File: config.mk
export PLATFORM = ihp-sg13g2
export DESIGN_NAME = calc_bcd_sched
export DESIGN_NICKNAME = d
export VERILOG_FILES = /design/src/rtl/calc_bcd_sched.sv
export SDC_FILE = /design/constraint.sdc
export NUM_CORES = 1
export LEC_CHECK = 0
export ABC_AREA = 0
export BUFFER_PORTS_ARGS = -buffer_cell sg13g2_buf_4
export CORE_MARGIN = 22
export CORE_UTILIZATION = 45
export DETAILED_ROUTE_END_ITERATION = 7
export HOLD_SLACK_MARGIN = 0.08
export PLACE_DENSITY = 0.66
export SLEW_MARGIN = 20
export SYNTH_ARGS = -nofsm -noshare
export SYNTH_HDL_FRONTEND = slang
export SYNTH_SLANG_ARGS = --single-unit
File: constraint.sdc
create_clock -name clk -period 3.3 [get_ports clk]
set_input_delay 0.66 -clock clk [delete_from_list [all_inputs] [get_ports clk]]
set_output_delay 0.66 -clock clk [all_outputs]
set_load 0.05 [all_outputs]
File: src/rtl/calc_bcd_sched.sv
// ---------------------------------------------------------------------------
// calc_bcd_sched
//   Scheduler and controller for one shared serial restoring divide-by-10
//   datapath. Two requesters are served round-robin. Each granted 8-bit
//   value is converted to three BCD digits with two 8-step divide passes.
//   Pass 1 yields the ones digit and value/10. Pass 2 yields the tens digit,
//   and its quotient is the hundreds digit.
//
// Ports
//   clk        in   rising-edge clock
//   rst        in   asynchronous active-high reset
//   req0/din0  in   requester 0 request and operand (held until ack0)
//   ack0       out  one-cycle pulse after din0 was captured
//   req1/din1  in   requester 1 request and operand (held until ack1)
//   ack1       out  one-cycle pulse after din1 was captured
//   busy       out  high whenever the controller is not idle
//   out_valid  out  result available, held until out_ready
//   out_ready  in   consumer accepts the result
//   out_id     out  requester index of the current result
//   bcd_h/t/o  out  hundreds / tens / ones digits
//
// Build option
//   CALC_ZBLANK_EN : leading-zero blanking (4'hF) on the hundreds and tens
//                    digits for 7-segment drivers. The ones digit is never
//                    blanked. Undefined: raw digits only.
// ---------------------------------------------------------------------------
module calc_bcd_sched #(
  parameter int W         = 8,
  parameter int DIV_STEPS = 8
) (
  input  logic         clk,
  input  logic         rst,
  input  logic         req0,
  input  logic [W-1:0] din0,
  output logic         ack0,
  input  logic         req1,
  input  logic [W-1:0] din1,
  output logic         ack1,
  output logic         busy,
  output logic         out_valid,
  input  logic         out_ready,
  output logic         out_id,
  output logic [3:0]   bcd_h,
  output logic [3:0]   bcd_t,
  output logic [3:0]   bcd_o
);

  localparam int SW = $clog2(DIV_STEPS);

  typedef enum logic [1:0] {IDLE, DIV1, DIV2, DONE} state_t;

  state_t          r_state;
  state_t          w_next_state;
  logic [W-1:0]    r_a;
  logic [W-1:0]    r_q;
  logic [4:0]      r_r;
  logic [SW-1:0]   r_step;
  logic [3:0]      r_ones;
  logic            r_rr_last;
  logic            r_ack0;
  logic            r_ack1;
  logic            r_out_valid;
  logic            r_out_id;
  logic [3:0]      r_bcd_h;
  logic [3:0]      r_bcd_t;
  logic [3:0]      r_bcd_o;

  logic            w_busy;
  logic            w_any_req;
  logic            w_both_req;
  logic            w_grant;
  logic [SW-1:0]   w_idx;
  logic            w_last;
  logic [4:0]      w_r_shift;
  logic [5:0]      w_step_res;
  logic [4:0]      w_r_next;
  logic [W-1:0]    w_q_next;
  logic [11:0]     w_digits;

  // One restoring step: returns {quotient bit, new remainder}. The shifted
  // remainder is at most 19, so a single conditional subtract suffices.
  function automatic logic [5:0] div_step(input logic [4:0] rem_in);
    if (rem_in >= 5'd10) begin
      return {1'b1, rem_in - 5'd10};
    end
    return {1'b0, rem_in};
  endfunction

  function automatic logic [11:0] fmt_digits(input logic [3:0] h,
                                             input logic [3:0] t,
                                             input logic [3:0] o);
`ifdef CALC_ZBLANK_EN
    logic [3:0] bh;
    logic [3:0] bt;
    bh = h;
    bt = t;
    if (h == 4'd0) begin
      bh = 4'hF;
      if (t == 4'd0) begin
        bt = 4'hF;
      end
    end
    return {bh, bt, o};
`else
    return {h, t, o};
`endif
  endfunction

  // Arbitration: a lone requester wins; on contention the one that did not
  // win the previous contention wins.
  assign w_any_req  = req0 | req1;
  assign w_both_req = req0 & req1;
  assign w_grant    = w_both_req ? ~r_rr_last : req1;

  // Divide datapath, MSB of A first.
  assign w_idx      = SW'(W - 1) - r_step;
  assign w_last     = (r_step == SW'(DIV_STEPS - 1));
  assign w_r_shift  = {r_r[3:0], r_a[w_idx]};
  assign w_step_res = div_step(w_r_shift);
  assign w_r_next   = w_step_res[4:0];

  always_comb begin
    w_q_next        = r_q;
    w_q_next[w_idx] = w_step_res[5];
  end

  // At the end of pass 2 the quotient is the hundreds digit (at most 2).
  assign w_digits = fmt_digits(w_q_next[3:0], w_r_next[3:0], r_ones);

  always_ff @(posedge clk or posedge rst) begin
    if (rst) begin
      r_state <= IDLE;
    end else begin
      r_state <= w_next_state;
    end
  end

  always_comb begin
    w_next_state = r_state;
    w_busy       = (r_state != IDLE);
    unique case (r_state)
      IDLE: if (w_any_req) w_next_state = DIV1;
      DIV1: if (w_last)    w_next_state = DIV2;
      DIV2: if (w_last)    w_next_state = DONE;
      DONE: if (r_out_valid && out_ready) w_next_state = IDLE;
      default: w_next_state = IDLE;
    endcase
  end

  always_ff @(posedge clk or posedge rst) begin
    if (rst) begin
      r_a         <= '0;
      r_q         <= '0;
      r_r         <= '0;
      r_step      <= '0;
      r_ones      <= '0;
      r_rr_last   <= 1'b1;
      r_ack0      <= 1'b0;
      r_ack1      <= 1'b0;
      r_out_valid <= 1'b0;
      r_out_id    <= 1'b0;
      r_bcd_h     <= '0;
      r_bcd_t     <= '0;
      r_bcd_o     <= '0;
    end else begin
      r_ack0 <= 1'b0;
      r_ack1 <= 1'b0;
      unique case (r_state)
        IDLE: begin
          if (w_any_req) begin
            r_a      <= w_grant ? din1 : din0;
            r_q      <= '0;
            r_r      <= '0;
            r_step   <= '0;
            r_out_id <= w_grant;
            r_ack0   <= ~w_grant;
            r_ack1   <= w_grant;
            if (w_both_req) begin
              r_rr_last <= w_grant;
            end
          end
        end
        DIV1, DIV2: begin
          // The counter wraps to 0 after the last step, ready for the next pass.
          r_step <= r_step + SW'(1);
          r_q    <= w_q_next;
          r_r    <= w_r_next;
          if (w_last) begin
            if (r_state == DIV1) begin
              r_ones <= w_r_next[3:0];
              r_a    <= w_q_next;
              r_q    <= '0;
              r_r    <= '0;
            end else begin
              r_bcd_h     <= w_digits[11:8];
              r_bcd_t     <= w_digits[7:4];
              r_bcd_o     <= w_digits[3:0];
              r_out_valid <= 1'b1;
            end
          end
        end
        DONE: begin
          if (r_out_valid && out_ready) begin
            r_out_valid <= 1'b0;
          end
        end
        default: ;
      endcase
    end
  end

  assign ack0      = r_ack0;
  assign ack1      = r_ack1;
  assign busy      = w_busy;
  assign out_valid = r_out_valid;
  assign out_id    = r_out_id;
  assign bcd_h     = r_bcd_h;
  assign bcd_t     = r_bcd_t;
  assign bcd_o     = r_bcd_o;

endmodule

## Yosys cells after proc, flatten, opt, wreduce, memory -nomap -nowiden

Cells that the tools add are included.
W data, S select, Z words.

- Muxes and demuxes: 37
- Bitwise operators: 5
- Magnitude comparators: 3
- Eq/ne operators: 11
- Reductions and logical operators: 15
- $add $sub $neg: 3

Operators with widths:

| kind | number |
|---|---|
| $mux W8 | 7 |
| $pmux W8 S2 | 2 |
| $ne A2 B2 Y1 const B | 7 |
| $mux W4 | 3 |
| $mux W6 | 2 |
| $reduce_and A4 Y1 | 3 |
| $mux W1 | 11 |
| $reduce_and A3 Y1 | 3 |
| $bwmux W8 | 1 |
| $mux W2 | 4 |
| $pmux W2 S4 | 1 |
| $pmux W4 S2 | 1 |
| $pmux W3 S2 | 1 |
| $reduce_bool A2 Y1 | 3 |
| $ge A5 B4 Y1 const B | 1 |
| $sub A5 B4 Y5 const B | 1 |
| $eq A2 B2 Y1 const B | 2 |
| $lt A3 B4 Y1 const B | 1 |
| $reduce_and A2 Y1 | 2 |
| $add A3 B1 Y3 const B | 1 |
| $bmux W1 S3 | 1 |
| $demux W1 S3 | 1 |
| $eq A3 B3 Y1 const B | 1 |
| $ge A3 B1 Y1 const B | 1 |
| 10 further kinds | 13 |

- Flip-flop bits (word level): 46
- Input bits: 21
- Word-level logic and storage cells: 88

## Depth between registers and ports, before layout

Gate-level depths: netlist of run 1.

- Word-level depth: 10
- Depth in mapped cells: 8
- Depth with buffers taken out: 5

## Least setup slack after synthesis of run 1

No wires, ideal clock.

- Path kind: input -> register
- Start: in req0
- End: reg r_a[2]
- Setup slack: 1.877 ns
- Path buffers: 1
- Library setup time: 0.122 ns
- Data arrival time: 1.302 ns
- Stages: 6
- Path through: inv_1 o21ai_1 buf_2 mux2_1 mux2_1 mux2_1

- Cells in the longest elaborated chain, start to end: 5
- Elaborated cells between the ends (all ways): 8

Ends and longest elaborated chain:

| item | RTL line | text |
|---|---|---|
| start, declared | 33 | `input logic req0,` |
| $and A1 B1 Y1 | 112 | `assign w_both_req = req0 & req1;` |
| $mux W1 | 113 | `assign w_grant = w_both_req ? ~r_rr_last : req1;` |
| $mux W8 | 171 | `r_a <= w_grant ? din1 : din0;` |
| $mux W8 | 170 | `if (w_any_req) begin` |
| $pmux W8 S2 | 168 | `unique case (r_state)` |
| end signal, assigned | 171 |  |
| end signal, assigned | 191 | `r_a <= w_q_next;` |
| end, declared | 54 | `logic [W-1:0] r_a;` |

Several ways; a longest one is shown, not always the timed one. The select of a mux whose other input is x is not followed.
A chain may end at the register's enable or synchronous reset.

## Worst setup path in the final report of run 1

- Start: in req0
- End: reg r_a[3]

Same word-level chain as after synthesis.

==> impl_results.md, run 1 <==
- Commonest non-fill, non-tap cells in the layout: dfrbpq_1 (46), buf_4 (46), mux2_1 (36)
- DR WL/cell: 25.7 um
- Syn Std Cell Area: 4380 um^2
- Syn Area/Cell: 18.4 um^2
- Flops & latches, synth: 46
- Multi-input combinational cell area: 1840 um^2
- Peak VDD IR: 3.37 mV
- Initial antenna violation count: 0
- Setup Buffers After CTS: 0
- Power Density: 382 nW/um^2
- Max cap viols: 0
- Die H: 143 um
- Final wirelength: 7520 um
- Syn Nets: 259
- Slew headroom: 76.9%
- Clock Latency Late Sink: 230 ps
- Number of well taps: 0
- Signal arrival time at the worst endpoint: 1870 ps
- Chip Width: 143 um
- Int Pwr: 1.36 mW
- Worst path required time: 3410 ps
- Vias/cell: 6.15
- Switching pwr: 550 uW
- Register Area: 2250 um^2
- Yosys warns: 1
- Seq/Total Area, Yosys: 51.4%
- Fillers: 530
- WHS Path Cells: 2
- Area of the core: 9300 um^2
- Leak: 293 nW
- Top cell by count, worst path: mux2_1
- R2R Path End: bcd_h[0]
- CTS Sinks: 46
- I/O pin cnt: 38
- Rows: 25
- Slowest cell delay on critical path: 460 ps
- Cells after Synth: 238
- Hold buffers post-CTS: 0
- Final Cycle Share: 53.3%
- Final Max Tran Viols: 0
- DRC Markers: 0
- Critical Path Start Type: primary input
- Nets: 314
- Max-fanout violation count: 0
- CTS root buffer: buf_4
- CTS HTree Levels: 3
- Vias in the first global route: 1,945
- Seq pwr share: 55.4%
- Final Hold Viols: 0
- Fmax: 0.568 GHz
- R2r worst-path depth: 5
- RSZ-0062 raised after global routing: false
- # diodes: 0
- Non-filler cells in the finished layout: 293
- Pin count of the biggest net entering global routing: 9
- Metal3 wire len: 3560 um
- Worst-path clk slew: 50 ps
- Min Tclk post-route: 1760 ps
- Iteration-0 DRC count of the detailed router: 112
- GPL Wtd Cong: 0.510
- Netlist cell types: 26
- Final setup TNS: 0 ps
- Vias after detailed routing: 1,803
- HP Class: reg -> reg
- Outcome: complete, no violations
- Finish-stage setup viols: 0
- CTS Buf Count: 9
- Critical path class: in -> reg
- First-pass GRT wire length: 12,100 um
- Hold wc startpoint: r_a[6]
- Reg2reg start: r_step[0]
- Slew at the pin closest to its max-slew limit: 579 ps
- TritonRoute pass-1 iters: 4
- GRT Total Usage: 5.42%
- Combinational share of power: 33.0%
- Die Footprint: 20,400 um^2
- Placed cells: 282
- Sw frac: 28.8%
- Metal2 WL: 3900 um
- Share of cells above drive strength 1: 18.4%
- Detail Placement HPWL: 5910 um
- Layout area overhead: 14.3%
- Antenna Nets Post-Route: 0
- Worst Skew: 5.72 ps
- Power, Total: 1.91 mW
- Worst reg-to-reg setup slack: 1860 ps
- Grt ovf: 0
- Max Buffers Root-to-Sink: 2
- Crit path capture type: flop
- Hold path endpoint: r_a[6]
- Worst path cell trace: buf_4 -> inv_1 -> o21ai_1 -> buf_1 -> mux2_1 -> mux2_1 -> mux2_1
- Routed Metal4 length: 66 um
- CP max-delay cell: o21ai_1
- Starting Density: 47.1%
- CTS tree: done
- Part of the power in the clock network: 11.6%
- Post-cts resize count: 0
- Port Buffers: 37
- Maximum fanout along the worst path: 8
==> sequential cells by signal (all words and copies together) (netlist names) <==
name,cells
r_r,4
bcd_o,4
r_step,3
r_ones,4
r_q,8
r_rr_last,1
out_id,1
ack1,1
out_valid,1
ack0,1
r_state,2
bcd_h,4
bcd_t,4
r_a,8
==> worst max-delay path, delay by kind of cell <==
kind                   cells  cell delay, ps
AOI/OAI and AO/OA          1             460
buffers and inverters      3             340
muxes                      3             410
==> worst max path at each step <==
| stage | start | end | slack [ps] | cells after the start |
|---|---|---|---|---|
| floorplan | rst | ack0 | 1630 | 1 |
| global placement | req0 | r_a[1] | 1320 | 7 |
| detailed placement | req0 | r_a[3] | 1250 | 7 |
| CTS | req0 | r_a[3] | 1500 | 7 |
| global route | req0 | r_a[3] | 1440 | 7 |
| finish | req0 | r_a[3] | 1540 | 7 |
==> cell type report <==
type | instances | share of cell area [%]
sequential | 46 | 45.0
clock buffer | 9 | 2.61
timing repair buffer | 58 | 13.8
inverter | 15 | 1.67
multi-input combinational | 163 | 36.7
clock inverter | 2 | 0.217
==> power by group through the flow <==
stage | clock network (mW) | registers [mW] | logic (mW)
after floorplan | 0 | 1.09 | 0.484
after global placement | 0 | 1.07 | 0.620
after detailed placement | 0 | 1.07 | 0.629
after CTS | 0.229 | 1.06 | 0.632
after global routing | 0.244 | 1.07 | 0.699
final | 0.222 | 1.06 | 0.631
==> stage by stage <==
step	util, %	area, um^2	worst slack (ps)	hold WS [ps]
6_report	53.9	5010	1540	288
5_1_grt	53.9	5010	1440	299
4_1_cts	53.9	5010	1500	289
3_5_place_dp	52.3	4870	1250	277
3_3_place_gp	52.3	4870	1320	272
2_1_floorplan	-	4380	1630	262
==> layer usage <==
metal   vias to the layer above  share of wire, %  GRT usage (%)
Metal1                      971                 -              -
Metal2                      820                52           12.8
Metal3                       12                47           9.25
Metal4                        0              0.88              0
Metal5                        -                 0              0
==> cells by family (layout without fill, tap and decap cells) <==
group,after synthesis,count (layout),synth area share (%)
compound gates,63,63,14.1
simple gates,61,61,12.0
flops,46,46,51.4
mux,36,36,14.9
buf+inv,29,84,6.58
xor+xnor,3,3,0.994
==> synth_stat cells <==
master / n / share of area (%)
inv_1: 14 / 1.7
xnor2_1: 2 / 0.66
nand3_1: 5 / 1.0
and3_1: 1 / 0.29
dfrbpq_1: 46 / 51
nand2_2: 3 / 0.75
nor2b_1: 4 / 0.83
a21o_1: 4 / 1.2
nand2_1: 22 / 3.6
a21oi_1: 13 / 2.7
inv_2: 1 / 0.17
nand3b_1: 4 / 1.2
buf_4: 2 / 0.66
nor2_2: 3 / 0.75
nor2b_2: 1 / 0.29
buf_1: 3 / 0.50
o21ai_1: 33 / 6.8
and2_1: 4 / 0.83
a22oi_1: 11 / 2.7
mux2_1: 36 / 15
buf_2: 4 / 0.83
a221oi_1: 2 / 0.66
nand2b_1: 3 / 0.62
nor2_1: 11 / 1.8
buf_8: 5 / 2.7
xor2_1: 1 / 0.33
No activity file was read; power rests on OpenSTA's default activity.
==> run 2, diff against run 1 <==
- ABC_AREA: 0 -> 1
- clock period: 3.3 -> 1.8 ns (I/O delays scaled with it)
==> impl_results.md, run 2 <==
- Power Density: 776 nW/um^2 (+100%)
- CTS Sinks: 46 (unchanged)
- Starting Density: 45.7% (-1.4 points)
- Metal2 WL: 4020 um (+3.3%)
- Fmax: 0.816 GHz
- Detail Placement HPWL: 6180 um (+4.6%)
- CTS HTree Levels: 3 (unchanged)
- Share of cells above drive strength 1: 19.0% (+0.58 points)
- Syn Std Cell Area: 4450 um^2 (+1.4%)
- Vias in the first global route: 2,155 (+11%)
- Worst path required time: 1900 ps (-1510 ps)
- Main combinational cell family by area after synthesis: simple AND/OR/NAND/NOR gates
- Grt ovf: 0 (unchanged)
- Commonest non-fill, non-tap cells in the layout: nand2_1 (76), dfrbpq_1 (46), buf_4 (46)
- Most common cell after layout, fill and taps aside: nand2_1
- Final Core Density: 53.2% (-0.70 points)
- Yosys top cell area share: 50.7% (-0.74 points)
- Yosys top cell by area: dfrbpq_1
- TritonRoute pass-1 iters: 6 (+2)
- Peak VDD IR: 10.1 mV (+200%)
- Post-cts resize count: 0 (unchanged)
- Final Cycle Share: 68.1%
- Worst-path clk slew: 50 ps (about the same)
- Critical path class: reg -> reg
- Yosys warns: 1 (unchanged)
- Crit path capture type: flop
- First-pass GRT wire length: 12,600 um (+4.2%)
- Most frequent cell after synthesis: nand2_1
- Pin count of the biggest net entering global routing: 9 (unchanged)
- Outcome: complete, no violations
- CTS tree: done
- Non-filler cells in the finished layout: 363 (+24%)
- Signal arrival time at the worst endpoint: 1330 ps (-540 ps)
- Iteration-0 DRC count of the detailed router: 77 (-31%)
- Final Hold Viols: 0 (unchanged)
- Slew headroom: 90.5% (+14 points)
- Seq/Total Area, Yosys: 50.7% (-0.74 points)
- Vias after detailed routing: 2,070 (+15%)
- Max Buffers Root-to-Sink: 2 (unchanged)
- Routed Metal4 length: 104 um (+58%)
- GPL Wtd Cong: 0.526 (+3.1%)
- RSZ-0062 raised after global routing: false
- Metal3 wire len: 3600 um (+1.3%)
- Clock Latency Late Sink: 230 ps (about the same)
- Area of the core: 9720 um^2 (+4.5%)
- Dominant cells by area after synthesis: dfrbpq_1 (51%), nand2_1 (12%), nor2_1 (6.9%)
- Ys flop type: dfrbpq_1
- Antenna Nets Post-Route: 0 (unchanged)
- Worst path cell trace: nand2_2 -> nor2b_2 -> nand3_1 -> inv_4 -> buf_1 -> nor2_1 -> a21oi_2
- CTS Buf Count: 9 (unchanged)
- Nets: 384 (+22%)
- Die H: 143 um (+0.50%)
- Syn Area/Cell: 14.7 um^2 (-20%)
- Vias/cell: 5.70 (-7.3%)
- Layout area overhead: 16.2%
- Commonest cells post-synth: nand2_1 (76), dfrbpq_1 (46), nor2_1 (42)
- Maximum fanout along the worst path: 8 (unchanged)
- Die Footprint: 20,600 um^2 (+1.0%)
- XOR/XNOR Fraction of Synth Area: 0.980% (-0.014 points)
- CP max-delay cell: dfrbpq_1
- Finish-stage setup viols: 0 (unchanged)
- Fillers: 585 (+10%)
- Initial antenna violation count: 0 (unchanged)
- Placed cells: 352 (+25%)
- Max-fanout violation count: 0 (unchanged)
- Simple-gate share of the synthesized area: 30.5% (+19 points)
- Critical Path Start Type: flop
- # diodes: 0 (unchanged)
- Post-synthesis mux area share: 1.63% (-13 points)
- Slew at the pin closest to its max-slew limit: 238 ps (-342 ps)
- GRT Total Usage: 5.46% (+0.039 points)
- Leak: 307 nW (+4.7%)
- Syn Nets: 323 (+25%)
- Cells after Synth: 302 (+27%)
- DRC Markers: 0 (unchanged)
- Final wirelength: 7730 um (+2.9%)
- Largest regs: r_a x8, r_q x8
- Min Tclk post-route: 1230 ps
- Final Max Tran Viols: 0 (unchanged)
- Netlist cell types: 25 (-3.8%)
- Rows: 26 (+4.0%)
- Hold buffers post-CTS: 0 (unchanged)
- Post-synthesis compound-gate area fraction: 9.80% (-4.3 points)
- Final setup TNS: 0 ps (unchanged)
- Number of well taps: 0 (unchanged)
- Port Buffers: 37 (unchanged)
- I/O pin cnt: 38 (unchanged)
- DR WL/cell: 21.3 um (-17%)
- Setup Buffers After CTS: 0 (unchanged)
- Flops & latches, synth: 46 (unchanged)
- HP Class: reg -> reg
- Slowest cell delay on critical path: 260 ps (-200 ps)
- CTS root buffer: buf_4
- Max cap viols: 0 (unchanged)
- Chip Width: 143 um (+0.50%)
- Worst Skew: 8.42 ps (+2.70 ps)
## run 2: cell count changes after synthesis, sizes merged, moves of 5 or more
cell and delta:
nand3 +19, nor2b +5, o21ai -13, mux2 -32, a22oi -10, inv +16
nand2 +54, nor2 +31, buf -8
## run 2: path summary, 6_finish.rpt
check / slack, ps / from / depth (start not counted) / to
max: 570 / r_step[0] / 7 / bcd_h[1]
max reg2reg: 570 / r_step[0] / 7 / bcd_h[1]
max in group asynchronous: 860 / rst / 4 / r_a[1]
min in group asynchronous: 460 / rst / 2 / ack1
min reg2reg: 280 / r_rr_last / 1 / r_rr_last
min: 280 / r_rr_last / 1 / r_rr_last
## run 2: layout make-up
class                      instances  area [um^2]  area share [%]
timing repair buffer              56          679            13.1
multi-input combinational        219         1910            37.0
clock inverter                     2         10.9           0.211
inverter                          31          183            3.55
clock buffer                       9          131            2.53
sequential                        46         2250            43.6
## run 2: stage by stage
step,area (um^2),power [mW],worst slack [ps],hold slack [ps]
after floorplan,4450,3.19,429,260
after global placement,5020,3.61,607,273
after detailed placement,5020,3.63,597,278
after CTS,5170,4.04,557,287
after global routing,5170,4.26,457,305
final,5170,4.01,574,282
## run 2: power by group
part           internal [mW]  switching (mW)
logic                  0.567           0.957
clock network          0.187           0.218
registers               1.92           0.165
## run 2: critical path: cells and delay by family (launching register included)
kind,cells,cell delay [ps]
simple gates,4,520
buf+inv,2,250
flops,1,260
compound gates,1,60
## run 2: metal layers
| metal | part of all wire [%] | track usage (%) | up-vias |
|---|---|---|---|
| Metal1 | - | - | 1115 |
| Metal4 | 1.3 | 0 | 2 |
| Metal2 | 52 | 13.6 | 915 |
| Metal5 | 0.091 | 0 | - |
| Metal3 | 47 | 8.80 | 38 |
## run 2: cell families (layout without fill, tap and decap cells)
logic type      after synthesis  after routing
compound gates               42             42
xor+xnor                      3              3
buf+inv                      37             98
flops                        46             46
mux                           4              4
simple gates                170            170
